--- src/rtl/mul_scheduler.sv ---
// Issue scheduler for the shared multi-cycle multiplier: one buffered request
// per port, round-robin grant, start/finish sequencing and a tagged writeback.
module mul_scheduler #(
  parameter int NUM_REQ   = 2,
  parameter int ID_W      = 2,
  parameter int PRF_WIDTH = 6
) (
  input  logic                           clk,
  input  logic                           rst,
  input  logic                           flush,
  input  logic [NUM_REQ-1:0]             req_valid,
  output logic [NUM_REQ-1:0]             req_ready,
  input  logic [NUM_REQ*10-1:0]          req_op,
  input  logic [NUM_REQ*64-1:0]          req_op1,
  input  logic [NUM_REQ*64-1:0]          req_op2,
  input  logic [NUM_REQ*PRF_WIDTH-1:0]   req_prd,
  output logic                           mul_start,
  output logic [9:0]                     mul_op_f3,
  output logic [63:0]                    mul_op1,
  output logic [63:0]                    mul_op2,
  input  logic [63:0]                    mul_product,
  input  logic                           mul_finish,
  input  logic                           mul_busy,
  output logic                           wb_valid,
  input  logic                           wb_ready,
  output logic [63:0]                    wb_data,
  output logic [PRF_WIDTH-1:0]           wb_prd,
  output logic [ID_W-1:0]                wb_src,
  output logic [2:0]                     dbg_state
);

  // Handshakes: a transfer happens on a rising edge where valid and ready are
  // both high; valid never depends on ready, and an offered writeback holds
  // its data stable until it is taken (or killed by flush/reset).

  typedef enum logic [2:0] {
    IDLE  = 3'd0,
    ISSUE = 3'd1,
    WAIT  = 3'd2,
    RESP  = 3'd3,
    DRAIN = 3'd4
  } state_t;

  state_t state, state_nxt;

  logic [NUM_REQ-1:0]   slot_valid;
  logic [9:0]           slot_op  [NUM_REQ];
  logic [63:0]          slot_op1 [NUM_REQ];
  logic [63:0]          slot_op2 [NUM_REQ];
  logic [PRF_WIDTH-1:0] slot_prd [NUM_REQ];

  logic [ID_W-1:0]      last;
  logic [ID_W-1:0]      win;
  logic [ID_W:0]        pos;
  logic [NUM_REQ-1:0]   rot;
  logic                 win_found;
  logic                 grant;

  logic [9:0]           sel_op;
  logic [63:0]          sel_op1;
  logic [63:0]          sel_op2;
  logic [PRF_WIDTH-1:0] sel_prd;
  logic [PRF_WIDTH-1:0] prd_q;
  logic [ID_W-1:0]      src_q;

  // Ready is built from registered slot state, so a freed slot refills next cycle.
  assign req_ready = ~slot_valid & {NUM_REQ{~flush}};
  assign grant     = (state == IDLE) && win_found && !mul_busy && !flush;
  assign mul_start = (state == ISSUE) && !flush;
  assign wb_valid  = (state == RESP) && !flush;
  assign wb_prd    = prd_q;
  assign wb_src    = src_q;
  assign dbg_state = state;

  // Round-robin pick: rotate the valid mask so the port after `last` is bit 0.
  always_comb begin
    rot       = NUM_REQ'({slot_valid, slot_valid} >> ({1'b0, last} + 1'b1));
    pos       = '0;
    win_found = 1'b0;
    for (int j = 0; j < NUM_REQ; j++) begin
      if (!win_found && rot[j]) begin
        win_found = 1'b1;
        pos       = {1'b0, last} + 1'b1 + (ID_W+1)'(j);
      end
    end
    if (pos >= (ID_W+1)'(NUM_REQ)) pos = pos - (ID_W+1)'(NUM_REQ);
    win = pos[ID_W-1:0];
  end

  // Operand mux for the winning slot.
  always_comb begin
    sel_op  = '0;
    sel_op1 = '0;
    sel_op2 = '0;
    sel_prd = '0;
    for (int i = 0; i < NUM_REQ; i++) begin
      if (win == ID_W'(i)) begin
        sel_op  = slot_op[i];
        sel_op1 = slot_op1[i];
        sel_op2 = slot_op2[i];
        sel_prd = slot_prd[i];
      end
    end
  end

  // Request slots: load on handshake, free on grant, wiped by flush or reset.
  always_ff @(posedge clk) begin
    if (!rst || flush) begin
      slot_valid <= '0;
    end else begin
      for (int i = 0; i < NUM_REQ; i++) begin
        if (grant && (win == ID_W'(i))) slot_valid[i] <= 1'b0;
        if (req_valid[i] && req_ready[i]) begin
          slot_valid[i] <= 1'b1;
          slot_op[i]    <= req_op[i*10 +: 10];
          slot_op1[i]   <= req_op1[i*64 +: 64];
          slot_op2[i]   <= req_op2[i*64 +: 64];
          slot_prd[i]   <= req_prd[i*PRF_WIDTH +: PRF_WIDTH];
        end
      end
    end
  end

  // Issue operands, tag, pointer and captured product; only a grant moves them.
  always_ff @(posedge clk) begin
    if (!rst) begin
      mul_op_f3 <= '0;
      mul_op1   <= '0;
      mul_op2   <= '0;
      prd_q     <= '0;
      src_q     <= '0;
      wb_data   <= '0;
      last      <= ID_W'(NUM_REQ-1);
    end else begin
      if (grant) begin
        mul_op_f3 <= sel_op;
        mul_op1   <= sel_op1;
        mul_op2   <= sel_op2;
        prd_q     <= sel_prd;
        src_q     <= win;
        last      <= win;
      end
      if ((state == WAIT) && mul_finish && !flush) wb_data <= mul_product;
    end
  end

  // State register.
  always_ff @(posedge clk) begin
    if (!rst) state <= IDLE;
    else      state <= state_nxt;
  end

  // Next state; flush overrides every normal transition.
  always_comb begin
    state_nxt = state;
    case (state)
      IDLE:    if (grant) state_nxt = ISSUE;
      ISSUE:   state_nxt = flush ? IDLE : WAIT;
      WAIT: begin
        if (flush)           state_nxt = mul_finish ? IDLE : DRAIN;
        else if (mul_finish) state_nxt = RESP;
      end
      RESP:    if (flush || wb_ready) state_nxt = IDLE;
      DRAIN:   if (mul_finish) state_nxt = IDLE;
      default: state_nxt = IDLE;
    endcase
  end

endmodule

--- config.mk ---
export PLATFORM = ihp-sg13g2
export DESIGN_NAME = mul_scheduler
export DESIGN_NICKNAME = d
export VERILOG_FILES = /design/src/rtl/mul_scheduler.sv
export SDC_FILE = /design/constraint.sdc
export NUM_CORES = 1
export LEC_CHECK = 0
export BUFFER_PORTS_ARGS = -buffer_cell sg13g2_buf_2
export CAP_MARGIN = 20
export CORE_MARGIN = 24
export CORE_UTILIZATION = 50
export CTS_CLUSTER_SIZE = 5
export DETAILED_ROUTE_END_ITERATION = 8
export GPL_ROUTABILITY_DRIVEN = 1
export PLACE_DENSITY = 0.77
export SLEW_MARGIN = 20
export SYNTH_ARGS = -nofsm -noshare
export SYNTH_HDL_FRONTEND = slang
export SYNTH_SLANG_ARGS = --single-unit
--- constraint.sdc ---
create_clock -name clk -period 2.7 [get_ports clk]
set_input_delay 0.54 -clock clk [delete_from_list [all_inputs] [get_ports clk]]
set_output_delay 0.54 -clock clk [all_outputs]
set_load 0.02 [all_outputs]
--- ihp-sg13g2_excerpts/config.mk ---
# Excerpt of ihp-sg13g2/config.mk
# A value set with ?= is a default, which the design's own settings replace.
export DONT_USE_CELLS += \
sg13g2_lgcp_1 \
sg13g2_sighold \
sg13g2_slgcp_1 \
sg13g2_dfrbp_2
export CORE_MARGIN ?= 17.5
export PLACE_DENSITY ?= 0.65
export MIN_ROUTING_LAYER    ?= Metal2
export MAX_ROUTING_LAYER    ?= Metal5
--- ihp-sg13g2_excerpts/tech.lef ---
# Excerpt of ihp-sg13g2/lef/sg13g2_tech.lef
LAYER Metal2
  TYPE ROUTING ;
  DIRECTION VERTICAL ;
  PITCH 0.48 ;
  WIDTH 0.20 ;
END Metal2
LAYER Metal3
  TYPE ROUTING ;
  DIRECTION HORIZONTAL ;
  PITCH 0.42 ;
  WIDTH 0.20 ;
END Metal3
LAYER Metal4
  TYPE ROUTING ;
  DIRECTION VERTICAL ;
  PITCH 0.48 ;
  WIDTH 0.20 ;
END Metal4
LAYER Metal5
  TYPE ROUTING ;
  DIRECTION HORIZONTAL ;
  PITCH 0.42 ;
  WIDTH 0.20 ;
END Metal5
# Excerpt of ihp-sg13g2/lef/sg13g2_stdcell.lef
SITE CoreSite
  CLASS CORE ;
  SIZE 0.48 BY 3.78 ;
END CoreSite
--- ihp-sg13g2_excerpts/setRC.tcl ---
# Excerpt of ihp-sg13g2/setRC.tcl
# Resistance in kohm and capacitance in pF, per um of wire. Final timing uses extracted values instead.
set_layer_rc -layer Metal2 -resistance 2.53519E-03 -capacitance 1.69121E-04
set_layer_rc -layer Metal3 -resistance 1.54329E-03 -capacitance 1.82832E-04
set_layer_rc -layer Metal4 -resistance 6.31424E-04 -capacitance 1.66454E-04
set_layer_rc -layer Metal5 -resistance 6.84051E-04 -capacitance 8.57431E-05
set_wire_rc -signal -resistance 2.07259E-03 -capacitance 1.73072E-04
set_wire_rc -clock -resistance 2.48603E-03 -capacitance 1.44812E-04
--- ihp-sg13g2_excerpts/cells.lib ---
/* Excerpt of the cell library that the flow read, with its values unchanged. Cells: for some kinds
   of gate, the type with the most total area after synthesis of the first run. It also covers part
   of the worst setup path after layout of the first run. Some of that path's arcs have their delay
   table, with only the index points near the path's slews and loads. Of an arc's conditions, only
   those that set its delay on the path are kept. Everything else is left out. */
/* ihp-sg13g2/lib/sg13g2_stdcell_typ_1p20V_25C.lib */
library (sg13g2_stdcell_typ_1p20V_25C) {
  delay_model : table_lookup;
  capacitive_load_unit (1,pf);
  leakage_power_unit : "1pW";
  time_unit : "1ns";
  voltage_unit : "1V";
  nom_temperature : 25;
  nom_voltage : 1.2;
  operating_conditions (sg13g2_stdcell_typ_1p20V_25C) {
    process : 1;
    temperature : 25;
    voltage : 1.2;
  }
  lu_table_template (TIMING_DELAY_7x7ds1) {
    variable_1 : input_net_transition;
    variable_2 : total_output_net_capacitance;
  }
  cell (sg13g2_a21oi_2) {
    area : 14.5152;
    cell_leakage_power : 228.946;
    pin (Y) {
      direction : "output";
      function : "!((A1*A2)+B1)";
      timing () {
        related_pin : "B1";
        timing_sense : negative_unate;
        timing_type : combinational;
        when : "(A1 * !A2)";
        cell_rise (TIMING_DELAY_7x7ds1) {
          index_1 ("0.0966, 0.174, 0.3294");
          index_2 ("0.001, 0.0468");
          values ( \
            "0.0660543, 0.212434", \
            "0.0811689, 0.246335", \
            "0.101726, 0.305888" \
          );
        }
      }
    }
    pin (A1) {
      direction : "input";
      capacitance : 0.00581304;
      rise_capacitance : 0.00575811;
      fall_capacitance : 0.00586796;
    }
    pin (A2) {
      direction : "input";
      capacitance : 0.00608028;
      rise_capacitance : 0.00617136;
      fall_capacitance : 0.0059892;
    }
    pin (B1) {
      direction : "input";
      capacitance : 0.00564011;
      rise_capacitance : 0.00578165;
      fall_capacitance : 0.00549856;
    }
  }
  cell (sg13g2_buf_1) {
    area : 7.2576;
    pin (X) {
      direction : "output";
      function : "A";
      timing () {
        related_pin : "A";
        timing_sense : positive_unate;
        timing_type : combinational;
        cell_rise (TIMING_DELAY_7x7ds1) {
          index_1 ("0.0186, 0.0966, 0.174, 0.3294");
          index_2 ("0.001, 0.0234, 0.039, 0.0648");
          values ( \
            "0.0497009, 0.115315, 0.158891, 0.230819", \
            "0.0829743, 0.149228, 0.192875, 0.26469", \
            "0.103788, 0.170779, 0.214343, 0.286279", \
            "0.132908, 0.202704, 0.246186, 0.317797" \
          );
        }
      }
    }
    pin (A) {
      direction : "input";
      capacitance : 0.00226339;
      rise_capacitance : 0.00229273;
      fall_capacitance : 0.00223405;
    }
  }
  cell (sg13g2_buf_2) {
    area : 9.072;
    pin (X) {
      direction : "output";
      function : "A";
      timing () {
        related_pin : "A";
        timing_sense : positive_unate;
        timing_type : combinational;
        cell_rise (TIMING_DELAY_7x7ds1) {
          index_1 ("0.0186, 0.0966");
          index_2 ("0.001, 0.0468");
          values ( \
            "0.0560683, 0.126202", \
            "0.0935084, 0.164723" \
          );
        }
      }
    }
    pin (A) {
      direction : "input";
      capacitance : 0.00261926;
      rise_capacitance : 0.002663;
      fall_capacitance : 0.00257552;
    }
  }
  cell (sg13g2_dfrbpq_1) {
    area : 48.9888;
    cell_leakage_power : 510.516;
    pin (Q) {
      direction : "output";
      function : "IQ";
    }
    pin (CLK) {
      direction : "input";
      capacitance : 0.00276968;
      rise_capacitance : 0.00296935;
      fall_capacitance : 0.00253673;
    }
    pin (D) {
      direction : "input";
      capacitance : 0.00141962;
      rise_capacitance : 0.00140953;
      fall_capacitance : 0.00142972;
    }
    pin (RESET_B) {
      direction : "input";
      capacitance : 0.00508666;
      rise_capacitance : 0.00509659;
      fall_capacitance : 0.00507838;
    }
    ff (IQ,IQN) {
      clear : "RESET_B'";
      clocked_on : "CLK";
      next_state : "D";
    }
  }
  cell (sg13g2_mux2_1) {
    area : 18.144;
    cell_leakage_power : 246.339;
    pin (X) {
      direction : "output";
      function : "(!S*A0)+(S*A1)";
    }
    pin (A0) {
      direction : "input";
      capacitance : 0.00278055;
      rise_capacitance : 0.00282301;
      fall_capacitance : 0.00273808;
    }
    pin (A1) {
      direction : "input";
      capacitance : 0.00288461;
      rise_capacitance : 0.0029269;
      fall_capacitance : 0.00284232;
    }
    pin (S) {
      direction : "input";
      capacitance : 0.00505031;
      rise_capacitance : 0.00509659;
      fall_capacitance : 0.00500403;
    }
  }
  cell (sg13g2_nand2_1) {
    area : 7.2576;
    cell_leakage_power : 81.2456;
    pin (Y) {
      direction : "output";
      function : "!(A*B)";
    }
    pin (A) {
      direction : "input";
      capacitance : 0.00288593;
      rise_capacitance : 0.00292764;
      fall_capacitance : 0.00284422;
    }
    pin (B) {
      direction : "input";
      capacitance : 0.00297812;
      rise_capacitance : 0.00309603;
      fall_capacitance : 0.0028602;
    }
  }
  cell (sg13g2_o21ai_1) {
    area : 9.072;
    pin (Y) {
      direction : "output";
      function : "!((A1+A2)*B1)";
      timing () {
        related_pin : "B1";
        timing_sense : negative_unate;
        timing_type : combinational;
        when : "(!A1 * A2)";
        cell_fall (TIMING_DELAY_7x7ds1) {
          index_1 ("0.0186, 0.0966, 0.174");
          index_2 ("0.001, 0.0234, 0.039");
          values ( \
            "0.0305325, 0.125421, 0.189685", \
            "0.0513187, 0.164905, 0.230136", \
            "0.0623565, 0.198658, 0.268314" \
          );
        }
      }
    }
    pin (A1) {
      direction : "input";
      capacitance : 0.00337155;
      rise_capacitance : 0.00346418;
      fall_capacitance : 0.00327892;
    }
    pin (A2) {
      direction : "input";
      capacitance : 0.0033406;
      rise_capacitance : 0.00352754;
      fall_capacitance : 0.00315366;
    }
    pin (B1) {
      direction : "input";
      capacitance : 0.00320963;
      rise_capacitance : 0.00329962;
      fall_capacitance : 0.00311964;
    }
  }
}
* Word level (Yosys, flattened, before mapping)
Memories as Yosys holds them, arrays and structs flattened. Index checks and enable logic that the tools add are counted.
Cells by class: $add $sub $neg 3, magnitude comparators 1, eq/ne operators 9, shift operators 1, multiplexer cells 31, bitwise operators 3, reduce and logical (&&, ||, !) cells 23
Operator list (count):
- $mux W64 | 4
- $mux W3 | 8
- $mux W10 | 2
- $pmux W3 S5 | 1
- $logic_and A1 B1 Y1 | 12
- $mux W1 | 12
- $mux W6 | 2
- $eq A3 B2 Y1 const B | 2
- $logic_not A1 Y1 | 4
- $mux W2 | 2
- $ne A2 B2 Y1 const B | 2
- $reduce_and A4 Y1 | 1
- $reduce_bool A2 Y1 | 2
- $shr A4 B3 Y2 | 1
- $add A2 B1 Y3 const B | 1
- $add A3 B1 Y3 const B | 1
- $eq A3 B1 Y1 const B | 1
- $eq A3 B3 Y1 const B | 1
- $ge A3 B2 Y1 const B | 1
- $logic_not A3 Y1 | 1
- $ne A3 B3 Y1 const B | 1
- $and A2 B2 Y2 | 1
- $eq A2 B1 Y1 const B | 1
- $logic_not A2 Y1 | 1
- 5 further kinds | 6
Word-level totals: register bits 217, bits in writable memories 288, bits of input ports 360, logic and storage cells 85, memories 4
Memories:
- slot_op1 | depth 2, width 64, read ports 2, clocked after memory_dff 0, wr ports 2, line 48 | logic [63:0] slot_op1 [NUM_REQ];
- slot_op2 | depth 2, width 64, read ports 2, clocked after memory_dff 0, wr ports 2, line 49 | logic [63:0] slot_op2 [NUM_REQ];
- slot_op | depth 2, width 10, read ports 2, clocked after memory_dff 0, wr ports 2, line 47 | logic [9:0] slot_op [NUM_REQ];
- slot_prd | depth 2, width 6, read ports 2, clocked after memory_dff 0, wr ports 2, line 50 | logic [PRF_WIDTH-1:0] slot_prd [NUM_REQ];

* Logic depth before layout (Yosys ltp)
Gate-level depths: netlist of the first run.
word-level depth 12, gate-level depth with buffers 8

* Least setup slack after synthesis of the first run
OpenSTA, ideal clock, no wires.
path kind input-to-output, from in flush, to out wb_valid, arrival 0.876 ns, setup slack 1.284 ns, stages 2, buffers on the path 1, cells stage by stage buf_8 nor3_1
On the way: longest elaborated chain between the ends 2
Ends and longest elaborated chain:
- start: declaration | line 10 | input logic flush,
- $logic_not A1 Y1 | line 70 | assign wb_valid = (state == RESP) && !flush;
- $logic_and A1 B1 Y1 | line 70
- end: declaration | line 24 | output logic wb_valid,
Every way passes these cells.

* The excerpt's cells in the synthesized netlist of the first run
Cells by type:
- dfrbpq_1 | count 503, area of all instances 24641.4 sq um
- mux2_1 | count 289, area of all instances 5243.6 sq um
- a21oi_2 | count 150, area of all instances 2177.3 sq um
- nand2_1 | count 213, area of all instances 1545.9 sq um
- o21ai_1 | count 148, area of all instances 1342.7 sq um
- buf_1 | count 34, area of all instances 246.8 sq um
- buf_2 | count 26, area of all instances 235.9 sq um
- other types (22) | count 385, area of all instances 4744.6 sq um
- all cells | count 1748, area of all instances 40178.0 sq um

* Worst setup path after layout of the first run, arc by arc
Extracted parasitics: loads include the wires, and delays are computed at the effective capacitance, not at the whole load.
Start of the path: path kind input-to-reg, input arrival 0.5400 ns
Arcs:
- buf_2 | timing arc A->X, edges rise->rise, input wire delay 0.0001 ns, slew at the input 0.0002 ns, fanout 5, load 0.0318 pF, arc delay 0.0939 ns
- buf_1 | timing arc A->X, edges rise->rise, input wire delay 0.0007 ns, slew at the input 0.0736 ns, fanout 7, load 0.0475 pF, arc delay 0.2058 ns
- buf_1 | timing arc A->X, edges rise->rise, input wire delay 0.0018 ns, slew at the input 0.1984 ns, fanout 8, load 0.0407 pF, arc delay 0.2233 ns
- buf_1 | timing arc A->X, edges rise->rise, input wire delay 0.0013 ns, slew at the input 0.1714 ns, fanout 7, load 0.0297 pF, arc delay 0.1875 ns
- buf_1 | timing arc A->X, edges rise->rise, input wire delay 0.0004 ns, slew at the input 0.1276 ns, fanout 7, load 0.0368 pF, arc delay 0.1948 ns
- buf_1 | timing arc A->X, edges rise->rise, input wire delay 0.0007 ns, slew at the input 0.1554 ns, fanout 5, load 0.0258 pF, arc delay 0.1722 ns
- buf_1 | timing arc A->X, edges rise->rise, input wire delay 0.0004 ns, slew at the input 0.1119 ns, fanout 8, load 0.0371 pF, arc delay 0.1914 ns
- o21ai_1 | timing arc B1->Y, edges rise->fall, input wire delay 0.0003 ns, slew at the input 0.1565 ns, fanout 1, load 0.0136 pF, arc delay 0.1332 ns
- a21oi_2 | timing arc B1->Y, edges fall->rise, input wire delay 0.0003 ns, slew at the input 0.1103 ns, fanout 1, load 0.0078 pF, arc delay 0.0909 ns
At the end point: arrival 2.0391 ns, data required time 2.8997 ns, setup slack 0.8606 ns

==> impl_results.md, run 1 <==
- Avg Inst Size Synth: 23.0 µm²
- DR WL/cell: 32.1 µm
- Worst Setup EP: mul_op1[59]
- Vias: approximately 16000
- Starting Density: 0.507
- PortBufs: 575
- Netlist Area Pre-Place: 40200 µm²
- FF+latch area: 24600 µm²
- Final Hold Fails: 0
- Slew @ Worst Pin: about 0.63 ns
- Max-fanout violation count: 1
- Largest net degree at the start of global routing: 17
- Setup violators final: 0
- Post-route core utilization: 0.684
- Power Dens Cells: 419 nW/µm²
- Footprint of the multi-input gates: 13000 µm²
- Vias per cell: 5.43
- DRT Wirelength: 97.5 mm
- F_max: 544 MHz
- Min cycle time layout: 1.84 ns
- Post-synth cell types: 29
- CP max FO: 8
- First-pass GRT wire length: 141 mm
- Most frequent cells in the layout: 596 x buf_2, 503 x dfrbpq_1, 503 x tiehi
- H-tree depth: 4
- # Max-Cap Violations: 0
- Yosys top cell by area: dfrbpq_1
- CTS Buffer Depth: 3
- Crit Path Category: input port to register
- DR DRC count: 0
- Worst hold path class: register to register
- CTS sink count: 503
- RD Place Congestion: 0.609
- Synthesized flop and latch total: 503
- Root buffer cell: buf_16
- Row count: 74
- Sequential cell area fraction in the yosys report: 0.613
- Total GRT Usage: 0.113
- Max-slew violations: 0
- DRT antenna net count: 0
- Layout net count: ~3400
- Yosys Warn Count: 1
- Area Overhead vs Synth: 34.8%
- Yosys top cell area share: 0.613
- Core ar.: 79200 µm²
- Worst R2R Path Depth: 7
- Resized Gates After CTS: 0
- Worst setup path startpoint: rst
- Post-route setup TNS: 0 ns
- Layout Skew: 0.00806 ns
- Filler cell count: 3418
- Startpoint Class: input port
- R2r endpoint: mul_op1[59]
- Leak Pwr: 2030 nW
- HPWL Detailed: 78.6 mm
- Busiest grt layer: Metal2
- GR Util Metal2: 0.274
- Worst VDD drop: 0.0166 V
- # Post-CTS Setup Buffers: 0
- CTS buffer count: roughly 120
- Synth top area cells: dfrbpq_1 61%, mux2_1 13%, a21oi_2 5.4%
- Pre-antenna DRT Iters: 5
- Data arrival, critical path: 2.04 ns
- Die span in y: between 300 and 400 µm
- Failing checks: fanout limit
- Wire length on Metal4: about 2.5 mm
- N_taps: 0
- Metal2 Routed Length: approximately 51 mm
- Critical Path RT: 2.90 ns
- Metal3 Usage GRT: 0.184
- Syn Inst Count: roughly 1700
- Outcome: finished with violations
- Fin crit share: 0.681
- Initial antenna violation count: 0
- Total die area: roughly 110000 µm²
- CTS Hold Bufs: 0
- Reg clk slew, reported paths: 0.02 ns
- Die X: 331 µm
- Commonest non-fill, non-tap cell in the layout: buf_2
- N_diodes: 0
- Detailed Route Iter0 Violations: 874
- Reg2reg start: dbg_state[2]
- Vias in the first global route: 17588
- Total congestion overflow: 0
- Metal4 usage: 0.00176
- TritonCTS clock tree: done
- Share of cells above drive strength 1: 0.293
- Skew-Pair Late Insertion Delay: approximately 0.34 ns
- Setup crit end kind: register
- Rel. slew slack: 0.747
- I/O Pins: 577
- RSZ-0062 raised after global routing: no
- Flop-to-flop setup slack: 0.95 ns
- Metal3 Wirelength: ~44 mm
==> critical path: stages <==
cell and delay (ns):
buf_2 0.09, buf_1 0.21, buf_1 0.22, buf_1 0.19
buf_1 0.19, buf_1 0.17, buf_1 0.19, o21ai_1 0.13
a21oi_2 0.09
==> state kept, by name, summed over array words and instances (netlist names), 3 cells and up <==
| signal | flops |
|---|---|
| wb_data | 64 |
| slot_prd | 12 |
| slot_op2 | 128 |
| mul_op2 | 64 |
| dbg_state | 3 |
| wb_prd | 6 |
| mul_op1 | 64 |
| slot_op | 20 |
| mul_op_f3 | 10 |
| slot_op1 | 128 |
==> worst min path at each step <==
stage,startpoint,to,slack [ns],cells after the start
after floorplan,slot_op2[0][98],mul_op2[34],0.27,2
after global placement,slot_op2[0][76],mul_op2[12],0.27,2
after detailed placement,slot_op2[0][86],mul_op2[22],0.28,2
after CTS,slot_op1[0][105],mul_op1[41],0.29,2
after global routing,slot_op2[0][91],mul_op2[27],0.30,2
final,slot_op2[0][71],mul_op2[7],0.29,2
==> area by class of cell <==
cell class | count | share of cell area
Tie cell | 504 | 0.0675
Inverter | 6 | 0.000737
Sequential cell | 503 | 0.455
Clock buffer | 129 | 0.108
Timing Repair Buffer | 795 | 0.128
Clock inverter | 1 | 0.000134
Multi-Input combinational cell | 1096 | 0.241
==> stage by stage <==
stage | power, W | worst slack, ns | hold WS, ns | instance area, µm² | instances
6_report | 0.0227 | 0.861 | 0.286 | 54200 | 3034
5_1_grt | 0.0233 | 0.734 | 0.299 | 54200 | 3034
4_1_cts | 0.0227 | 0.784 | 0.287 | 54200 | 3034
3_5_place_dp | 0.0131 | 0.456 | 0.280 | 48300 | 2904
3_3_place_gp | 0.0131 | 0.498 | 0.275 | 48300 | 2904
2_1_floorplan | 0.0126 | 1.28 | 0.268 | 43800 | 2250
==> cells by family after synthesis <==
family                 after synthesis  share of synthesized area
multiplexers                       289                      0.131
AO/OA/AOI/OAI                      504                      0.134
AND/OR/NAND/NOR                    303                     0.0597
other                                2                   0.000361
buffers and inverters              147                     0.0620
flip-flops                         503                      0.613
==> synth_stat cells (all sizes together) <==
cell    count
a21oi     355
a22oi       1
and2        1
and3        1
buf       141
dfrbpq    503
inv         6
mux2      289
nand2     214
nand2b     65
nand3       3
nand3b      2
nor2        5
nor2b       1
nor3        8
nor4        2
o21ai     148
or2         1
tiehi       1
tielo       1
==> per-layer routing <==
| metal | vias to the layer above | part of all wire |
|---|---|---|
| Metal1 | 8564 | - |
| Metal2 | 7600 | 0.52 |
| Metal3 | 313 | 0.46 |
| Metal4 | 0 | 0.026 |
| Metal5 | - | 0 |
==> where the power goes <==
group	switching (W)	total, W	internal [W]
sequential	0.000399	0.0117	0.0113
combinational	0.000641	0.00138	0.000740
clock	0.00270	0.00960	0.00690
No activity file was read; power rests on OpenSTA's default activity.
==> run 2: changes to the inputs <==
--- a/config.mk
+++ b/config.mk
@@ -8,11 +8,11 @@
 export BUFFER_PORTS_ARGS = -buffer_cell sg13g2_buf_2
 export CAP_MARGIN = 20
 export CORE_MARGIN = 24
-export CORE_UTILIZATION = 50
+export CORE_UTILIZATION = 49
 export CTS_CLUSTER_SIZE = 5
 export DETAILED_ROUTE_END_ITERATION = 8
 export GPL_ROUTABILITY_DRIVEN = 1
-export PLACE_DENSITY = 0.77
+export PLACE_DENSITY = 0.79
 export SLEW_MARGIN = 20
 export SYNTH_ARGS = -nofsm -noshare
 export SYNTH_HDL_FRONTEND = slang
==> constraint.sdc (replaced) <==
create_clock -name clk -period 1.6 [get_ports clk]
set_input_delay 0.32 -clock clk [delete_from_list [all_inputs] [get_ports clk]]
set_output_delay 0.32 -clock clk [all_outputs]
set_load 0.02 [all_outputs]
==> run 2 against run 1 <==
  * The flow still finishes with violations (fanout limit)
  * Flip-flop and latch count unchanged
  * Combinational power up 74%
  * Total power is 69% higher
  * Clock-buffer cell count did not move
  * Register-to-register slack got worse by 0.72 ns
  * First-iteration DRC count up 12%
  * Final cell count increased by 0.82%
  * Critical path type is now register to output pin
==> impl_results.md, run 2 (synthesized netlist as in run 1, its figures left out) <==
- Vias in the first global route: 18031
- Bufs and invs on worst path: 1
- Starting Density: 0.495
- Startpoint Class: register
- Core ar.: between 80000 and 90000 µm²
- # Post-CTS Setup Buffers: 0
- Root buffer cell: buf_16
- Pre-CTS setup slack: 0.132 ns
- CP cell instances: nand2b_1, nor3_1, buf_2
- Row count: 75
- DR DRC count: 0
- Crit Path Category: register to output pin
- First-pass GRT wire length: 144 mm
- Min cycle time layout: ~1.4 ns
- Pre-antenna DRT Iters: 5
- CTS buffer count: 118
- F_max: 699 MHz
- HPWL Detailed: 80.7 mm
- Rel. slew slack: 0.900
- Fin crit share: 0.894
- Total Power: 0.0385 W
- CP max FO: 8
- Largest net degree at the start of global routing: 17
- Max incr delay on CP: 0.27 ns
- Power Dens Cells: 703 nW/µm²
- Slew @ Worst Pin: 0.251 ns
- Max-fanout violation count: 1
- TritonCTS clock tree: done
- Slowest CP cell: dfrbpq_1
- Worst hold path class: input port to register
- Regs by FF count: slot_op1 (128), slot_op2 (128)
- CTS Buffer Depth: 3
- Share of cells above drive strength 1: 0.309
- Skew-Pair Late Insertion Delay: roughly 0.35 ns
- Critical Path RT: 1.28 ns
- Area Overhead vs Synth: 36.2%
- Data arrival, critical path: 1.11 ns
- Post-route setup TNS: 0 ns
- Die span in y: about 330 µm
- Placed Cells: slightly below 3000
- Commonest non-fill, non-tap cell in the layout: buf_2
- Total GRT Usage: 0.114
- Final Hold Fails: 0
- Vias: 17008
- Worst VDD drop: 0.0177 V
- Critical path's top delay family: simple AND/OR/NAND/NOR gates
- Outcome: finished with violations
- # Max-Cap Violations: 0
- I/O Pins: 577
- DRT Wirelength: around 100 mm
- Setup violators final: 0
- RSZ-0062 raised after global routing: no
- Worst Hold Slack: approximately 0.12 ns
- CTS sink count: 503
- Finished Layout Cells: 3059
- PnR worst setup slack: 0.170 ns
- Leak Pwr: 2130 nW
- N_diodes: 0
- Total congestion overflow: 0
- Failing checks: fanout limit
- Most frequent cells in the layout: 628 x buf_2, 503 x dfrbpq_1, 503 x tiehi
- Die X: 334 µm
- Reg clk slew, reported paths: 0.02 ns
- DR WL/cell: 32.9 µm
- PortBufs: 575
- DRT antenna net count: 0
- Layout Skew: 0.0138 ns
- Max-slew violations: 0
- Layout net count: 3409
- H-tree depth: 4
- RD Place Congestion: about 0.63
- Setup crit end kind: output pin
- N_taps: 0
- Total die area: around 110000 µm²
- Detailed Route Iter0 Violations: 975
- Initial antenna violation count: 0
- Vias per cell: 5.56
==> run 2: metal layers <==
metal,vias up,wire [µm],part of all wire,GRT usage
Metal5,-,0,0,0
Metal4,0,3400,0.034,0.00546
Metal3,414,44700,0.44,0.182
Metal2,7989,52600,0.52,0.280
Metal1,8605,-,-,-
==> run 2: worst paths after layout <==
check,slack (ns),endpoint,startpoint,cells past startpoint
setup / recovery,0.17,mul_start,dbg_state[0],3
hold / removal,0.12,dbg_state[2],mul_finish,2
setup reg to reg,0.23,mul_op2[1],dbg_state[2],7
hold reg to reg,0.29,mul_op2[13],slot_op2[0][77],2
==> run 2: cell type report <==
type                       instances  area [µm²]
inverter                           6        39.9
sequential                       503       24600
clock inverter                     1        7.26
multi-input combinational       1096       13000
tie                              504        3660
timing repair buffer             820        7490
fill                            3507       26400
clock buffer                     129        5850
==> run 2: report_power, final <==
part	total (W)	internal (W)	switching (W)
clock network	0.0163	0.0117	0.00463
logic	0.00240	0.00129	0.00111
registers	0.0198	0.0191	0.000690
==> run 2: what timing repair did <==
action / 4_1_cts / 5_1_grt
hold buffers: 0 / 0
resized for setup: 0 / 1
endpoints found under the hold margin: 0 / 0
endpoints found under the setup margin: 0 / 1
==> run 2: stage by stage <==
stage / instance area [µm²] / utilization
after floorplan: 43800 / -
after global placement: 48900 / 0.602
after detailed placement: 48900 / 0.602
after CTS: 54700 / 0.675
after global routing: 54700 / 0.675
final: 54700 / 0.675
==> run 3: changes to the inputs <==
==> constraint.sdc (replaced) <==
create_clock -name clk -period 1.3 [get_ports clk]
set_input_delay 0.26 -clock clk [delete_from_list [all_inputs] [get_ports clk]]
set_output_delay 0.26 -clock clk [all_outputs]
set_load 0.02 [all_outputs]
==> run 3 against run 2 <==
  * The run still ends with fanout limit unresolved
  * Critical endpoint is now wb_valid
  * Die area stayed put
  * First-iteration DRC count decreased by 13%
  * Clock skew fell by 0.0037 ns
  * Non-clock buffer count grew 15
  * Utilization grew 1.6 points
  * Hold slack got worse by 0.054 ns
  * Clock power increased by 23%
  * Global-route usage is 0.13 points higher
==> impl_results.md, run 3 (synthesized netlist as in run 1, its figures left out) <==
- Outcome: finished with violations
- Failing checks: fanout limit
- Max-fanout violation count: 1
- Max incr delay on CP: 0.18 ns
- Layout net count: approximately 3400
- Share of cells above drive strength 1: 0.336
- Leak Pwr: 2120 nW
- Total congestion overflow: 0
- Setup crit end kind: output pin
- CTS sink count: 503
- Max-slew violations: 0
- Data arrival, critical path: between 1 and 1.5 ns
- Initial antenna violation count: 0
- Setup violators final: 0
- N_taps: 0
- Detailed Route Iter0 Violations: 847
- Pre-antenna DRT Iters: 4
- Layout Skew: 0.0101 ns
- Final Hold Fails: 0
- Critical path's top delay family: simple AND/OR/NAND/NOR gates
- Starting Density: 0.495
- Vias per cell: 5.56
- HPWL Detailed: 80.7 mm
- CP cell instances: buf_8, nand2b_2, nor3_2, buf_2
- F_max: between 700 and 800 MHz
- RSZ-0062 raised after global routing: yes
- Critical Path RT: 1.04 ns
- DRT antenna net count: 0
- Core ar.: 81100 µm²
- CTS buffer count: approximately 120
- H-tree depth: 4
- Slowest CP cell: dfrbpq_2
- Fin crit share: 0.982
- Worst hold path class: input port to register
- CTS Hold Bufs: 0
- DR WL/cell: 33.1 µm
- Slew @ Worst Pin: 0.233 ns
- Total die area: between 100000 and 150000 µm²
- DR DRC count: 0
- Most frequent cells in the layout: 617 x buf_2, 503 x tiehi, 499 x dfrbpq_1
- Vias in the first global route: 18198
- Area Overhead vs Synth: 39.5%
- Crit Path Category: register to output pin
- Largest net degree at the start of global routing: 17
- Total GRT Usage: 0.116
- First-pass GRT wire length: 147 mm
- Skew-Pair Late Insertion Delay: roughly 0.33 ns
- Post-route core utilization: 0.691
- Commonest non-fill, non-tap cell in the layout: buf_2
- Power Dens Cells: 847 nW/µm²
- CP max FO: 2
- Min cycle time layout: 1.28 ns
- Row count: 75
- Bufs and invs on worst path: 2
- Reg clk slew, reported paths: ~0.02 ns
- RD Place Congestion: roughly 0.63
- PortBufs: around 580
- Rel. slew slack: 0.907
- Die span in y: 334 µm
- Root buffer cell: buf_16
- DRT Wirelength: 102 mm
- Startpoint Class: register
- # Max-Cap Violations: 0
- Die X: 334 µm
- Regs by FF count: slot_op1 (128), slot_op2 (128)
- TritonCTS clock tree: done
- Post-route setup TNS: 0 ns
- Worst VDD drop: about 0.025 V
- I/O Pins: between 500 and 600
- Vias: 17088
- Filler cell count: approximately 3300
- N_diodes: 0
- CTS Buffer Depth: 3
- Worst Hold Slack: slightly above 0.07 ns
## run 3: layout make-up
cell class / instances / area, µm² / share of cell area
Multi-Input combinational cell: 1096 / 13100 / 0.233
Timing Repair Buffer: 835 / 8750 / 0.156
Sequential cell: 503 / 24600 / 0.440
Clock inverter: 1 / 7.26 / 0.000130
Clock buffer: 129 / 5850 / 0.104
Tie cell: 504 / 3660 / 0.0653
Inverter: 6 / 41.7 / 0.000745
## run 3: worst register-to-register path, stage by stage, from the launching register on
cell and delay (ns):
dfrbpq_2 0.18, buf_1 0.07, nor3_2 0.12, nand3_1 0.14, buf_1 0.11, buf_8 0.10
buf_4 0.10, buf_1 0.12, a21oi_1 0.10, a21oi_1 0.07
## run 3: path summary, 6_finish.rpt
path / start / end / slack [ns] / depth (start not counted)
min: mul_finish / dbg_state[2] / 0.07 / 2
max: dbg_state[2] / wb_valid / 0.02 / 4
max reg2reg: dbg_state[2] / mul_op2[32] / 0.06 / 9
min reg2reg: slot_op2[0][76] / mul_op2[12] / 0.29 / 2
## run 3: report_power, final
part	switching (W)	total, W	internal (W)
logic	0.00141	0.00314	0.00173
registers	0.000833	0.0244	0.0235
clock network	0.00565	0.0200	0.0143
total	0.00790	0.0475	0.0396
## run 3: routing by layer
layer   global-route usage  share of wire  wire length, µm
Metal4             0.00421          0.035             3550
Metal2               0.285           0.52            53300
Metal3               0.184           0.44            44700
Metal5                   0        0.00023               23
## run 3: repair_timing
item | 4_1_cts | 5_1_grt
setup endpoints to repair | 7 | 96
pin swaps | 1 | 3
setup buffers | 3 | 3
resized for setup | 13 | 11
## run 3: through the flow
step	power, W	setup slack [ns]	std cells	area (µm²)
floorplan	0.0261	0.185	2250	43800
global placement	0.0273	0.0135	2938	50000
detailed placement	0.0275	-0.0272	2938	50000
CTS	0.0475	-0.0120	3071	56000
global route	0.0486	-0.0403	3074	56000
finish	0.0475	0.0239	3074	56000
